===== config.mk =====
export PLATFORM = ihp-sg13g2
export DESIGN_NAME = cpu_core_mc_flat
export DESIGN_NICKNAME = d
export VERILOG_FILES = /design/src/rtl/cpu_core_mc_if.sv /design/src/rtl/cpu_core_mc.sv /design/src/flat_wrapper.sv
export SDC_FILE = /design/constraint.sdc
export NUM_CORES = 1
export LEC_CHECK = 0
export BUFFER_PORTS_ARGS = -buffer_cell sg13g2_buf_1
export CAP_MARGIN = 40
export CORE_UTILIZATION = 55
export CTS_CLUSTER_DIAMETER = 50
export DETAILED_ROUTE_END_ITERATION = 12
export PLACE_DENSITY = 0.85
export SYNTH_ARGS = -nofsm -noshare
export SYNTH_HDL_FRONTEND = slang
export SYNTH_SLANG_ARGS = --single-unit

===== constraint.sdc =====
create_clock -name i_clk -period 2.77 [get_ports i_clk]
set_input_delay 0.1385 -clock i_clk [delete_from_list [all_inputs] [get_ports i_clk]]
set_output_delay 0.1385 -clock i_clk [all_outputs]
set_load 0.01 [all_outputs]

===== src/rtl/cpu_core_mc_if.sv =====
// Bus bundle for cpu_core_mc: instruction handshake, memory port and status outputs.
// The slave modport is the core's view; master is the environment driving it.
interface cpu_core_mc_if #(
    parameter int unsigned DATA_W = 8,
    parameter int unsigned ADDR_W = 16
);
    logic              i_hold;
    logic              i_instr_valid;
    logic              o_instr_ready;
    logic [7:0]        i_opcode;
    logic [7:0]        i_data1;
    logic [7:0]        i_data2;
    logic [ADDR_W-1:0] o_pc;
    logic              o_mem_req;
    logic              o_mem_we;
    logic [ADDR_W-1:0] o_mem_addr;
    logic [DATA_W-1:0] o_mem_wdata;
    logic              i_mem_ready;
    logic [DATA_W-1:0] i_mem_rdata;
    logic              o_wait;
    logic              o_halted;
    logic [DATA_W-1:0] o_data;

    modport slave (
        input  i_hold, i_instr_valid, i_opcode, i_data1, i_data2, i_mem_ready, i_mem_rdata,
        output o_instr_ready, o_pc, o_mem_req, o_mem_we, o_mem_addr, o_mem_wdata,
        output o_wait, o_halted, o_data
    );

    modport master (
        output i_hold, i_instr_valid, i_opcode, i_data1, i_data2, i_mem_ready, i_mem_rdata,
        input  o_instr_ready, o_pc, o_mem_req, o_mem_we, o_mem_addr, o_mem_wdata,
        input  o_wait, o_halted, o_data
    );
endinterface


===== src/rtl/cpu_core_mc.sv =====
// Multi-cycle CPU core: FETCH -> DECODE -> EXECUTE -> [MEMACC] -> WRITEBACK, plus HALT.
// Operands are read in DECODE, the ALU result and pending flags are formed in EXECUTE,
// and all architectural state (Rn, flags, PC, RA, output port) commits in WRITEBACK.
module cpu_core_mc #(
    parameter int unsigned DATA_W = 8,
    parameter int unsigned NREGS  = 8,
    parameter int unsigned ADDR_W = 16
) (
    input  logic         i_clk,
    input  logic         i_rst_n,
    cpu_core_mc_if.slave bus
);
    localparam logic [2:0] S_FETCH     = 3'd0;
    localparam logic [2:0] S_DECODE    = 3'd1;
    localparam logic [2:0] S_EXECUTE   = 3'd2;
    localparam logic [2:0] S_MEMACC    = 3'd3;
    localparam logic [2:0] S_WRITEBACK = 3'd4;
    localparam logic [2:0] S_HALT      = 3'd5;

    localparam logic [3:0] OP_LDI  = 4'h1;
    localparam logic [3:0] OP_MOV  = 4'h2;
    localparam logic [3:0] OP_ADD  = 4'h3;
    localparam logic [3:0] OP_SUB  = 4'h4;
    localparam logic [3:0] OP_AND  = 4'h5;
    localparam logic [3:0] OP_OR   = 4'h6;
    localparam logic [3:0] OP_XOR  = 4'h7;
    localparam logic [3:0] OP_LD   = 4'h8;
    localparam logic [3:0] OP_ST   = 4'h9;
    localparam logic [3:0] OP_OUT  = 4'hA;
    localparam logic [3:0] OP_JMP  = 4'hB;
    localparam logic [3:0] OP_JZ   = 4'hC;
    localparam logic [3:0] OP_CALL = 4'hD;
    localparam logic [3:0] OP_RET  = 4'hE;
    localparam logic [3:0] OP_HALT = 4'hF;

    logic [2:0]        state_q, state_d;
    logic [3:0]        op_q, op_d, rd_q, rd_d;
    logic [7:0]        d1_q, d1_d, d2_q, d2_d;
    logic [DATA_W-1:0] a_q, a_d, b_q, b_d, res_q, res_d;
    logic              nop_q, nop_d, zn_q, zn_d, cn_q, cn_d;
    logic [DATA_W-1:0] regs_q [16];
    logic [DATA_W-1:0] regs_d [16];
    logic [ADDR_W-1:0] pc_q, pc_d, ra_q, ra_d;
    logic              z_q, z_d, c_q, c_d;
    logic [DATA_W-1:0] data_q, data_d;

    logic [3:0]        rs;
    logic [ADDR_W-1:0] addr, pc_inc;
    logic [DATA_W:0]   sum, diff;
    logic              uses_rd, uses_rs;

    assign rs     = d1_q[3:0];
    assign addr   = ADDR_W'({d2_q, d1_q});
    assign pc_inc = pc_q + ADDR_W'(1);
    assign sum    = {1'b0, a_q} + {1'b0, b_q};
    assign diff   = {1'b0, a_q} - {1'b0, b_q};
    assign uses_rd = (op_q >= OP_LDI) && (op_q <= OP_OUT);
    assign uses_rs = (op_q >= OP_MOV) && (op_q <= OP_XOR);

    // Next-state: instruction sequencing, ALU and architectural commit
    always_comb begin
        state_d = state_q;
        op_d    = op_q;
        rd_d    = rd_q;
        d1_d    = d1_q;
        d2_d    = d2_q;
        a_d     = a_q;
        b_d     = b_q;
        res_d   = res_q;
        nop_d   = nop_q;
        zn_d    = zn_q;
        cn_d    = cn_q;
        regs_d  = regs_q;
        pc_d    = pc_q;
        ra_d    = ra_q;
        z_d     = z_q;
        c_d     = c_q;
        data_d  = data_q;
        case (state_q)
            S_FETCH: begin
                if (bus.i_instr_valid && !bus.i_hold) begin
                    op_d    = bus.i_opcode[7:4];
                    rd_d    = bus.i_opcode[3:0];
                    d1_d    = bus.i_data1;
                    d2_d    = bus.i_data2;
                    state_d = S_DECODE;
                end
            end
            S_DECODE: begin
                a_d     = regs_q[rd_q];
                b_d     = regs_q[rs];
                // Out-of-range register index turns the op into a PC-advancing NOP
                nop_d   = (uses_rd && (32'(rd_q) >= NREGS)) || (uses_rs && (32'(rs) >= NREGS));
                state_d = S_EXECUTE;
            end
            S_EXECUTE: begin
                cn_d = c_q;
                case (op_q)
                    OP_LDI:  res_d = DATA_W'(d1_q);
                    OP_MOV:  res_d = b_q;
                    OP_ADD:  begin res_d = sum[DATA_W-1:0];  cn_d = sum[DATA_W];  end
                    OP_SUB:  begin res_d = diff[DATA_W-1:0]; cn_d = diff[DATA_W]; end
                    OP_AND:  res_d = a_q & b_q;
                    OP_OR:   res_d = a_q | b_q;
                    OP_XOR:  res_d = a_q ^ b_q;
                    default: res_d = a_q;
                endcase
                zn_d    = (res_d == '0);
                state_d = ((op_q == OP_LD || op_q == OP_ST) && !nop_q) ? S_MEMACC : S_WRITEBACK;
            end
            S_MEMACC: begin
                if (bus.i_mem_ready) begin
                    if (op_q == OP_LD) res_d = bus.i_mem_rdata;
                    state_d = S_WRITEBACK;
                end
            end
            S_WRITEBACK: begin
                pc_d    = pc_inc;
                state_d = S_FETCH;
                if (!nop_q) begin
                    case (op_q)
                        OP_LDI, OP_MOV, OP_AND, OP_OR, OP_XOR, OP_LD: regs_d[rd_q] = res_q;
                        OP_ADD, OP_SUB: regs_d[rd_q] = res_q;
                        OP_OUT:  data_d = a_q;
                        OP_JMP:  pc_d = addr;
                        OP_JZ:   if (z_q) pc_d = addr;
                        OP_CALL: begin ra_d = pc_inc; pc_d = addr; end
                        OP_RET:  pc_d = ra_q;
                        OP_HALT: begin pc_d = pc_q; state_d = S_HALT; end
                        default: ;
                    endcase
                    if (uses_rs && op_q != OP_MOV) z_d = zn_q;
                    if (op_q == OP_ADD || op_q == OP_SUB) c_d = cn_q;
                end
            end
            S_HALT: ;
            default: state_d = S_FETCH;
        endcase
    end

    // State registers; reset aborts any instruction in flight
    always_ff @(posedge i_clk or negedge i_rst_n) begin
        if (!i_rst_n) begin
            state_q <= S_FETCH;
            op_q    <= '0;
            rd_q    <= '0;
            d1_q    <= '0;
            d2_q    <= '0;
            a_q     <= '0;
            b_q     <= '0;
            res_q   <= '0;
            nop_q   <= 1'b0;
            zn_q    <= 1'b0;
            cn_q    <= 1'b0;
            for (int i = 0; i < 16; i++) regs_q[i] <= '0;
            pc_q    <= '0;
            ra_q    <= '0;
            z_q     <= 1'b0;
            c_q     <= 1'b0;
            data_q  <= '0;
        end else begin
            state_q <= state_d;
            op_q    <= op_d;
            rd_q    <= rd_d;
            d1_q    <= d1_d;
            d2_q    <= d2_d;
            a_q     <= a_d;
            b_q     <= b_d;
            res_q   <= res_d;
            nop_q   <= nop_d;
            zn_q    <= zn_d;
            cn_q    <= cn_d;
            regs_q  <= regs_d;
            pc_q    <= pc_d;
            ra_q    <= ra_d;
            z_q     <= z_d;
            c_q     <= c_d;
            data_q  <= data_d;
        end
    end

    // Outputs decode straight from state so o_mem_req drops with an asynchronous reset
    assign bus.o_instr_ready = (state_q == S_FETCH) && !bus.i_hold;
    assign bus.o_pc          = pc_q;
    assign bus.o_mem_req     = (state_q == S_MEMACC);
    assign bus.o_mem_we      = (op_q == OP_ST);
    assign bus.o_mem_addr    = addr;
    assign bus.o_mem_wdata   = a_q;
    assign bus.o_wait        = (state_q != S_FETCH);
    assign bus.o_halted      = (state_q == S_HALT);
    assign bus.o_data        = data_q;
endmodule


===== src/flat_wrapper.sv =====
// flat-port wrapper written by rule: the top's interface ports become plain ports
module cpu_core_mc_flat 
#(
    parameter int unsigned DATA_W = 8,
    parameter int unsigned NREGS  = 8,
    parameter int unsigned ADDR_W = 16
)
  (i_clk, i_rst_n, bus_i_hold, bus_i_instr_valid, bus_i_opcode, bus_i_data1, bus_i_data2, bus_i_mem_ready, bus_i_mem_rdata, bus_o_instr_ready, bus_o_pc, bus_o_mem_req, bus_o_mem_we, bus_o_mem_addr, bus_o_mem_wdata, bus_o_wait, bus_o_halted, bus_o_data);
  cpu_core_mc_if #(.DATA_W(DATA_W), .ADDR_W(ADDR_W)) bus_i ();
  input  logic i_clk;
  input  logic i_rst_n;
  input wire logic [$bits(bus_i.i_hold)-1:0] bus_i_hold;
  input wire logic [$bits(bus_i.i_instr_valid)-1:0] bus_i_instr_valid;
  input wire logic [$bits(bus_i.i_opcode)-1:0] bus_i_opcode;
  input wire logic [$bits(bus_i.i_data1)-1:0] bus_i_data1;
  input wire logic [$bits(bus_i.i_data2)-1:0] bus_i_data2;
  input wire logic [$bits(bus_i.i_mem_ready)-1:0] bus_i_mem_ready;
  input wire logic [$bits(bus_i.i_mem_rdata)-1:0] bus_i_mem_rdata;
  output wire logic [$bits(bus_i.o_instr_ready)-1:0] bus_o_instr_ready;
  output wire logic [$bits(bus_i.o_pc)-1:0] bus_o_pc;
  output wire logic [$bits(bus_i.o_mem_req)-1:0] bus_o_mem_req;
  output wire logic [$bits(bus_i.o_mem_we)-1:0] bus_o_mem_we;
  output wire logic [$bits(bus_i.o_mem_addr)-1:0] bus_o_mem_addr;
  output wire logic [$bits(bus_i.o_mem_wdata)-1:0] bus_o_mem_wdata;
  output wire logic [$bits(bus_i.o_wait)-1:0] bus_o_wait;
  output wire logic [$bits(bus_i.o_halted)-1:0] bus_o_halted;
  output wire logic [$bits(bus_i.o_data)-1:0] bus_o_data;
  assign bus_i.i_hold = bus_i_hold;
  assign bus_i.i_instr_valid = bus_i_instr_valid;
  assign bus_i.i_opcode = bus_i_opcode;
  assign bus_i.i_data1 = bus_i_data1;
  assign bus_i.i_data2 = bus_i_data2;
  assign bus_i.i_mem_ready = bus_i_mem_ready;
  assign bus_i.i_mem_rdata = bus_i_mem_rdata;
  assign bus_o_instr_ready = bus_i.o_instr_ready;
  assign bus_o_pc = bus_i.o_pc;
  assign bus_o_mem_req = bus_i.o_mem_req;
  assign bus_o_mem_we = bus_i.o_mem_we;
  assign bus_o_mem_addr = bus_i.o_mem_addr;
  assign bus_o_mem_wdata = bus_i.o_mem_wdata;
  assign bus_o_wait = bus_i.o_wait;
  assign bus_o_halted = bus_i.o_halted;
  assign bus_o_data = bus_i.o_data;
  cpu_core_mc #(.DATA_W(DATA_W), .NREGS(NREGS), .ADDR_W(ADDR_W)) u_core (.i_clk(i_clk), .i_rst_n(i_rst_n), .bus(bus_i));
endmodule

==> metrics.cfg, run 1 <==
[final_layout]
finalCoreUtilization=0.620
layoutNonFillerInstCount=1221
n_antenna_cell=0
drive_gt1_frac=0.0475
fin_nets=1247
area_delta_synth_final_pct=11.2

[drt]
via_count=9033
drt-vias-per-instance=7.40
drt-metal2-wl_um=23000
drc=0
wl_per_cell_um=36.2
drt_iter0_drc=636
route.metal3.wl_um=19600
highest_layer=Metal5
first_pass_iters=4
ant_nets=0
wirelength_um=44200
route.metal4.wl_um=1570

[synthesis]
synth.area.mux_share=0.287
ys_top_cells_by_area=dfrbpq_1, mux2_1, mux4_1
synthDistinctLibCells=35
yosys.area_share.simple=0.0892
synth_seq_cells=222
yosysMostFrequentCell=dfrbpq_1
syn_area_um2=22600
avgSynthCellArea_um2=21.3
synth_xor_area_frac=0.0225
synthFlopType=dfrbpq_1
postSynthCellCount=1060
synth_compound_area_frac=0.0696
synth_top_cell_by_area=dfrbpq_1
synth_top_area_share=0.481
yosysWarnings=1
synthesis.nets=1097
synth_commonest_cells=dfrbpq_1, mux2_1, buf_1, mux4_1, o21ai_1
yosysSeqAreaShare=0.481
synth_comb_area_leader=multiplexers

[sta]
min_period_ps=2220
rsz0062_at_grt=false
drv_fanout=0
tns_ps=0
setup_viol=0
hold_viol=0
max_freq_mhz=450
fin_skew_ps=8.42
max_slew_margin=0.727
worstMarginPinSlew_ps=685
period_share=0.803
slew_violations=0

[die]
die_area_um2=56500
die_h_um=238
initial_core_util=0.558
taps=0
rows=53
core_area_um2=40500
die_w_um=238
io_pins=90

[clocking]
cts-buffers-inserted=41
cts_setup_buffers=0
ctsResizeCount=0
cts.sinks=222
clkTransAtPathRegs_ps=30
postCtsHoldBufs=0
cts_tree=built
clock_latency_ps=290
htree_levels=3
cts-root-buf=buf_8
clk_path_buf_depth=3

[power]
intPower_mw=6.57
p_seq_frac=0.567
p_switching_mw=1.13
p_leak_nw=1140
power.density_nw_per_um2=307
switching_share=0.146
comb_power_share=0.033
ir_drop_mv=4.74
p_clk_frac=0.400

[setup_path]
arrival_ps=2400
crit_type=register to register
worstPathMaxFanout=8
setup.worst_path.end_class=register
start_kind=register
reg2reg_setup_slack_ps=550
cp_data_required_time_ps=2940

[grt]
grt_first_pass_wirelength_um=68400
grt_start_max_net_pins=9
grt_pass1_vias=9233
antenna_found_initial=0
grt.total_usage=0.102
overflow=0

[placement]
dp_cells=1167
place.gp.congestion=0.513
hpwlAfterDp_um=33100
io_buffers=89

[min_path]
hp-class=input pin to register

[run]
cap_violations=0

[run_status]
outcome=completed

==> area by class of cell <==
type | count | area (um^2)
fill | 1828 | 15400
sequential | 222 | 10900
timing repair buffer | 227 | 1660
clock inverter | 9 | 63.5
clock buffer | 45 | 1800
inverter | 24 | 131
multi-input combinational | 694 | 10600
==> power groups by stage <==
stage	Combinational (mW)	Clock, mW	Sequential (mW)
final	0.252	3.08	4.37
after floorplan	0.166	0	4.40
after global placement	0.245	0	4.40
after CTS	0.251	3.09	4.37
after global routing	0.266	3.21	4.37
after detailed placement	0.249	0	4.40
==> logic make-up after synthesis <==
logic type,after synthesis
AOI/OAI and AO/OA,157
xor gates and xnor gates,35
buffers and inverters,144
muxes,270
DFF,222
and+or+nand+nor,232
==> worst paths after layout <==
check                                                 end                       start  cells after the start
max                        u_core.bus.o_pc[4]$_DFFE_PN0P_  u_core.op_q[0]$_DFFE_PN0P_                     10
min                            u_core.rd_q[3]$_DFFE_PN0P_             bus_i_opcode[3]                      2
max reg2reg                u_core.bus.o_pc[4]$_DFFE_PN0P_  u_core.op_q[0]$_DFFE_PN0P_                     10
min reg2reg                    u_core.ra_q[8]$_DFFE_PN0P_  u_core.ra_q[8]$_DFFE_PN0P_                      2
max in group asynchronous      u_core.op_q[1]$_DFFE_PN0P_                     i_rst_n                      4
min in group asynchronous  u_core.regs_q[116]$_DFFE_PN0P_                     i_rst_n                      1
==> through the flow <==
step                      power, mW  worst slack [ps]  hold WS, ps  cell area [um^2]
after detailed placement       4.65               620          276             23300
after CTS                      7.71               596         11.3             25100
after floorplan                4.56              1070          236             22600
after global routing           7.84               397         2.29             25100
after global placement         4.65               732          269             23300
final                          7.70               546         36.6             25100
==> flip-flops by register name (all words and copies together) (netlist names), 3 cells and up <==
| name | count |
|---|---|
| u_core.regs_q | 128 |
| u_core.bus.o_pc | 16 |
| u_core.ra_q | 16 |
| u_core.b_q | 8 |
| u_core.bus.o_data | 8 |
| u_core.bus.o_mem_wdata | 8 |
| u_core.d1_q | 8 |
| u_core.d2_q | 8 |
| u_core.res_q | 8 |
| u_core.op_q | 4 |
| u_core.rd_q | 4 |
| u_core.state_q | 3 |
==> critical path: stages, from the launching register on <==
cell,delay [ps]
dfrbpq_1,270
buf_1,200
buf_1,180
buf_1,190
nor3_1,80
nor4_1,560
buf_1,290
or3_1,120
o21ai_1,50
a22oi_1,110
inv_1,50
==> routing by layer <==
layer / vias to the layer above / global-route usage
Metal1: 4435 / -
Metal4: 2 / 0.000913
Metal2: 4336 / 0.257
Metal3: 260 / 0.159
Metal5: - / 0
==> cell usage in the layout (no fill, tap or decap), drive strengths merged, types with 13 or more instances in the layout <==
| master | count |
|---|---|
| mux2 | 190 |
| nor3 | 18 |
| buf | 272 |
| inv | 33 |
| mux4 | 80 |
| a22oi | 34 |
| dfrbpq | 222 |
| a21oi | 24 |
| nand2b | 16 |
| o21ai | 80 |
| xnor2 | 28 |
| nand2 | 67 |
| nand3 | 22 |
| and2 | 13 |
| nor2b | 13 |
| nor2 | 43 |
No activity file was read; power rests on OpenSTA's default activity.
==> run 2, diff against run 1 <==
clock period = 2.26 ns   (was 2.77 ns; I/O delays follow)
==> run 2 against run 1 <==
Against the previous run: routed wire length up 6.9%; core utilization grew 2.8 points; power increased by 35%; largest power group unchanged; clock-buffer cell count is 12 higher; design area rose by 4.6%; die area unchanged; combinational power rose by 36%; clock power grew 53%; global-route usage grew 0.70 points; fmax rose by 5.1%; via count up 6.1%; setup slack worse by 400 ps.
==> metrics.cfg, run 2 (synthesis results as in run 1) <==
[die]
io_pins=90  ; unchanged
taps=0  ; unchanged
rows=53  ; unchanged
die_h_um=238  ; unchanged
initial_core_util=0.558  ; unchanged
core_area_um2=40500  ; unchanged
die_area_um2=56500  ; unchanged
die_w_um=238  ; unchanged

[clocking]
clock_latency_ps=310  ; +20 ps
clk_path_buf_depth=3  ; unchanged
cts_tree=built
cts-buffers-inserted=45  ; +9.8%
htree_levels=3  ; unchanged
cts.sinks=222  ; unchanged
clkTransAtPathRegs_ps=20  ; about the same
cts-root-buf=buf_8
cts_setup_buffers=0  ; unchanged

[final_layout]
layout_common_cells=buf_1, dfrbpq_1, mux2_1, o21ai_1, mux4_1
n_antenna_cell=0  ; unchanged
drive_gt1_frac=0.0636  ; +0.0161
regMostFlops=u_core.regs_q
fin_area_um2=26300  ; +4.6%
area_delta_synth_final_pct=16.2
fill_cells=1718  ; -6.0%
finalCoreUtilization=0.649  ; +0.0283
layout_commonest_cell=buf_1
largest_reg_flops=128  ; unchanged
fin_nets=1302  ; +4.4%

[grt]
antenna_found_initial=0  ; unchanged
grt_first_pass_wirelength_um=72700  ; +6.4%
grt_pass1_vias=9605  ; +4.0%
grt_start_max_net_pins=9  ; unchanged
overflow=0  ; unchanged
grt.total_usage=0.109  ; +0.00703

[placement]
dp_slack_ps=218  ; -402 ps
place_area_um2=23500  ; +1.1%
place.gp.congestion=0.522  ; +1.6%
hpwlAfterDp_um=33700  ; +1.9%
io_buffers=89  ; unchanged

[min_path]
hp-class=input pin to register

[setup_path]
slowest_stage=nor4_1
setup.worst_path.end_class=register
crit_path_cell_trace=buf_1, buf_1, buf_1, nor3_1, nor4_1, buf_2, buf_1, buf_2, a21oi_1, o21ai_1, nand2_1
worst_path_largest_cell_delay_ps=430  ; -130 ps
worstPathMaxFanout=8  ; unchanged
cp_data_required_time_ps=2450  ; -490 ps
arrival_ps=2300  ; -100 ps
crit_type=register to register
start_kind=register
cp_common_cell=buf_1

[sta]
min_period_ps=2120  ; -108 ps
drv_fanout=0  ; unchanged
slew_violations=0  ; unchanged
worstMarginPinSlew_ps=505  ; -181 ps
max_freq_mhz=473  ; +5.1%
worst_slack_ps=145  ; -402 ps
max_slew_margin=0.799  ; +0.0720
period_share=0.936  ; +0.133
fin_skew_ps=8.35  ; -0.0742 ps
hold_viol=0  ; unchanged
tns_ps=0  ; unchanged
setup_viol=0  ; unchanged

[power]
ir_drop_mv=6.36  ; +34%
p_leak_nw=1110  ; -3.3%
power.density_nw_per_um2=396  ; +29%
power_mw=10.4  ; +35%

[drt]
wl_per_cell_um=36.6  ; +1.2%
drt-vias-per-instance=7.43  ; +0.39%
first_pass_iters=5  ; +1
ant_nets=0  ; unchanged
drc=0  ; unchanged
drt_iter0_drc=692  ; +8.8%
via_count=9581  ; +6.1%
wirelength_um=47200  ; +6.9%

[run_status]
outcome=completed

[run]
cap_violations=0  ; unchanged

-- run 2: cell types whose count changed in the layout (fill, tap and decap cells not counted), sizes merged --
cell and delta:
dlygate4sd3 +20, buf +43, inv +6
-- run 2: through the flow --
step,hold slack (ps),instances
2_1_floorplan,210,1060
3_3_place_gp,271,1197
3_5_place_dp,277,1198
4_1_cts,1.02,1289
5_1_grt,2.61,1290
6_report,17.1,1290
-- run 2: per-layer routing --
metal,vias up,GRT usage,wire [um]
Metal5,-,0,77
Metal4,15,0.00685,2980
Metal3,438,0.161,20200
Metal2,4569,0.280,24000
Metal1,4559,-,-
-- run 2: power breakdown --
| part | total [mW] | internal (mW) | switching [mW] |
|---|---|---|---|
| logic | 0.343 | 0.189 | 0.154 |
| clock network | 4.72 | 3.29 | 1.42 |
| registers | 5.35 | 5.33 | 0.0153 |
| total | 10.4 | 8.82 | 1.59 |
-- run 2: path summary, 6_finish.rpt --
check	startpoint	endpoint	slack (ps)	cells after the start
worst max-delay path	u_core.op_q[0]$_DFFE_PN0P_	u_core.bus.o_pc[7]$_DFFE_PN0P_	140	11
min in group asynchronous	i_rst_n	u_core.regs_q[108]$_DFFE_PN0P_	290	2
max in group asynchronous	i_rst_n	u_core.d1_q[7]$_DFFE_PN0P_	1340	4
worst max register to register	u_core.op_q[0]$_DFFE_PN0P_	u_core.bus.o_pc[7]$_DFFE_PN0P_	140	11
worst min-delay path	bus_i_data2[0]	u_core.d2_q[0]$_DFFE_PN0P_	20	2
worst min register to register	u_core.ra_q[5]$_DFFE_PN0P_	u_core.ra_q[5]$_DFFE_PN0P_	280	2
-- run 2: layout make-up --
| cell class | count | area, um^2 | area share |
|---|---|---|---|
| clock buffer | 57 | 2320 | 0.0885 |
| sequential | 222 | 10900 | 0.414 |
| inverter | 24 | 131 | 0.00497 |
| multi-input combinational | 694 | 10600 | 0.403 |
| timing repair buffer | 278 | 2240 | 0.0854 |
| clock inverter | 15 | 99.8 | 0.00380 |
-- run 2: what timing repair did --
action	in CTS	in global routing
hold buffers	19	1
setup endpoints to repair	0	0
resized for setup	0	0
endpoints found under the hold margin	19	1
-- run 2: worst max-delay path, delay by kind of cell (launching register included) --
| kind | cells | cell delay [ps] |
|---|---|---|
| compound gates | 2 | 160 |
| simple gates | 3 | 580 |
| buf+inv | 6 | 1050 |
| flops | 1 | 220 |
==> run 3, diff against run 2 <==
PLACE_DENSITY = 0.81   (was 0.85)
==> run 3 against run 2 <==
Against the previous run: hold slack improved by 9.3 ps; clock power down 5.5%; design area decreased by 0.55%; largest power group unchanged; global-route usage fell by 0.15 points.
==> metrics.cfg, run 3 (synthesis results as in run 1) <==
[run_status]
outcome=completed

[die]
io_pins=90  ; unchanged
core_area_um2=40500  ; unchanged
die_w_um=238  ; unchanged
taps=0  ; unchanged
die_area_um2=56500  ; unchanged
rows=53  ; unchanged
initial_core_util=0.558  ; unchanged
die_h_um=238  ; unchanged

[setup_path]
slowest_stage=dfrbpq_1
worst_path_largest_cell_delay_ps=240  ; -190 ps
arrival_ps=2190  ; -110 ps
start_kind=register
cp_data_required_time_ps=2440  ; about the same
r2r-end=u_core.zn_q$_DFFE_PN0P_
r2r-start=u_core.op_q[2]$_DFFE_PN0P_
worstPathMaxFanout=8  ; unchanged
crit_type=register to register
crit_path_cell_trace=nor2b_2, buf_1, a22oi_1, xnor2_1, xnor2_1, mux2_1, o21ai_1, a221oi_1, nand4_1, nor4_1, nand2b_1
cp_common_cell=xnor2_1
crit_end=u_core.zn_q$_DFFE_PN0P_
reg2reg_setup_slack_ps=250  ; +110 ps
rr_worst_depth=11  ; unchanged
crit_path_start=u_core.op_q[2]$_DFFE_PN0P_
setup.worst_path.end_class=register

[drt]
ant_nets=0  ; unchanged
first_pass_iters=5  ; unchanged
via_count=9414  ; -1.7%
wl_per_cell_um=36.1  ; -1.4%
drt-vias-per-instance=7.31  ; -1.5%
wirelength_um=46500  ; -1.6%
drc=0  ; unchanged
drt_iter0_drc=663  ; -4.2%

[power]
comb_power_share=0.033  ; about the same
intPower_mw=8.61  ; -2.3%
power.density_nw_per_um2=388  ; -2.0%
switching_share=0.151  ; -0.00186
p_seq_frac=0.528  ; +0.014
ir_drop_mv=7.13  ; +12%
p_clk_frac=0.439  ; -0.014
p_switching_mw=1.53  ; -3.7%
p_leak_nw=1100  ; -0.34%
power_mw=10.1  ; -2.5%

[sta]
max_slew_margin=0.758  ; -0.0407
period_share=0.888  ; -0.0481
slew_violations=0  ; unchanged
drv_fanout=0  ; unchanged
setup_viol=0  ; unchanged
tns_ps=0  ; unchanged
fin_skew_ps=11.3  ; +2.95 ps
hold_viol=0  ; unchanged
fin_hold_ws_ps=26.4  ; +9.34 ps
worstMarginPinSlew_ps=607  ; +102 ps
max_freq_mhz=498  ; +5.4%
min_period_ps=2010  ; -109 ps
rsz0062_at_grt=false

[grt]
grt_start_max_net_pins=9  ; unchanged
overflow=0  ; unchanged
grt_pass1_vias=9490  ; -1.2%
grt_first_pass_wirelength_um=71700  ; -1.4%
grt.total_usage=0.107  ; -0.00151
antenna_found_initial=0  ; unchanged

[run]
cap_violations=0  ; unchanged

[clocking]
clkTransAtPathRegs_ps=30  ; about the same
cts_tree=built
clock_latency_ps=310  ; about the same
cts-buffers-inserted=42  ; -6.7%
cts.sinks=222  ; unchanged
cts_setup_buffers=0  ; unchanged
htree_levels=3  ; unchanged
cts-root-buf=buf_8
clk_path_buf_depth=3  ; unchanged

[final_layout]
drive_gt1_frac=0.0575  ; -0.00607
layoutNonFillerInstCount=1287  ; -0.23%
regMostFlops=u_core.regs_q
fill_cells=1763  ; +2.6%
largest_reg_flops=128  ; unchanged
layout_commonest_cell=buf_1
layout_common_cells=buf_1, dfrbpq_1, mux2_1, o21ai_1, mux4_1
area_delta_synth_final_pct=15.6
fin_nets=1303  ; +0.077%
finalCoreUtilization=0.645  ; -0.00354
n_antenna_cell=0  ; unchanged

[min_path]
hp-class=input pin to register

[placement]
hpwlAfterDp_um=34000  ; +0.67%
io_buffers=89  ; unchanged
place.gp.congestion=0.518  ; -0.73%
dp_cells=1201  ; +0.25%

run 3: cell types whose count changed in the layout (fill, tap and decap cells not counted), sizes merged:
cell / change
inv: -4
dlygate4sd3: +1
run 3: area by class of cell:
cell class	instances	area (um^2)	area share
clock buffer	54	2190	0.0838
multi-input combinational	694	10600	0.406
clock inverter	11	70.8	0.00271
timing repair buffer	282	2260	0.0867
sequential	222	10900	0.416
inverter	24	131	0.00500
run 3: how the worst min path moves through the flow:
stage	cells past startpoint	endpoint	slack (ps)	startpoint
final	2	u_core.rd_q[2]$_DFFE_PN0P_	30	bus_i_opcode[2]
after CTS	2	u_core.op_q[2]$_DFFE_PN0P_	3	bus_i_opcode[6]
after global routing	2	u_core.op_q[3]$_DFFE_PN0P_	6	bus_i_opcode[7]
after detailed placement	2	u_core.bus.o_data[2]$_DFFE_PN0P_	280	u_core.bus.o_data[2]$_DFFE_PN0P_
after floorplan	0	u_core.b_q[0]$_DFFE_PN0P_	210	i_rst_n
after global placement	2	u_core.bus.o_data[2]$_DFFE_PN0P_	270	u_core.bus.o_data[2]$_DFFE_PN0P_
run 3: what timing repair did:
item,CTS,global route
hold buffers,19,2
gates resized for setup,0,0
hold endpoints to repair,19,2
run 3: power by group through the flow:
stage                     clock network, mW  logic [mW]  registers, mW
after floorplan                           0       0.204           5.39
after global placement                    0       0.304           5.40
after detailed placement                  0       0.307           5.40
after CTS                              4.44       0.329           5.35
after global routing                   4.62       0.353           5.35
final                                  4.46       0.335           5.35
run 3: worst max-delay path: cells and delay by family, from the launching register on:
kind,cells,cell delay [ps]
AND/OR/NAND/NOR,4,590
XOR/XNOR,2,390
AO/OA/AOI/OAI,3,340
flip-flops,1,240
buffers and inverters,1,170
multiplexers,1,150
run 3: through the flow:
stage	setup slack [ps]	cell area [um^2]
2_1_floorplan	558	22600
3_3_place_gp	382	23500
3_5_place_dp	293	23500
4_1_cts	297	26100
5_1_grt	32.1	26100
6_report	253	26100
run 3: metal layers:
metal	vias to the layer above	GRT usage	wire length [um]
Metal3	382	0.162	20200
Metal1	4559	-	-
Metal2	4469	0.275	23700
Metal5	-	0	51
Metal4	4	0.00289	2530
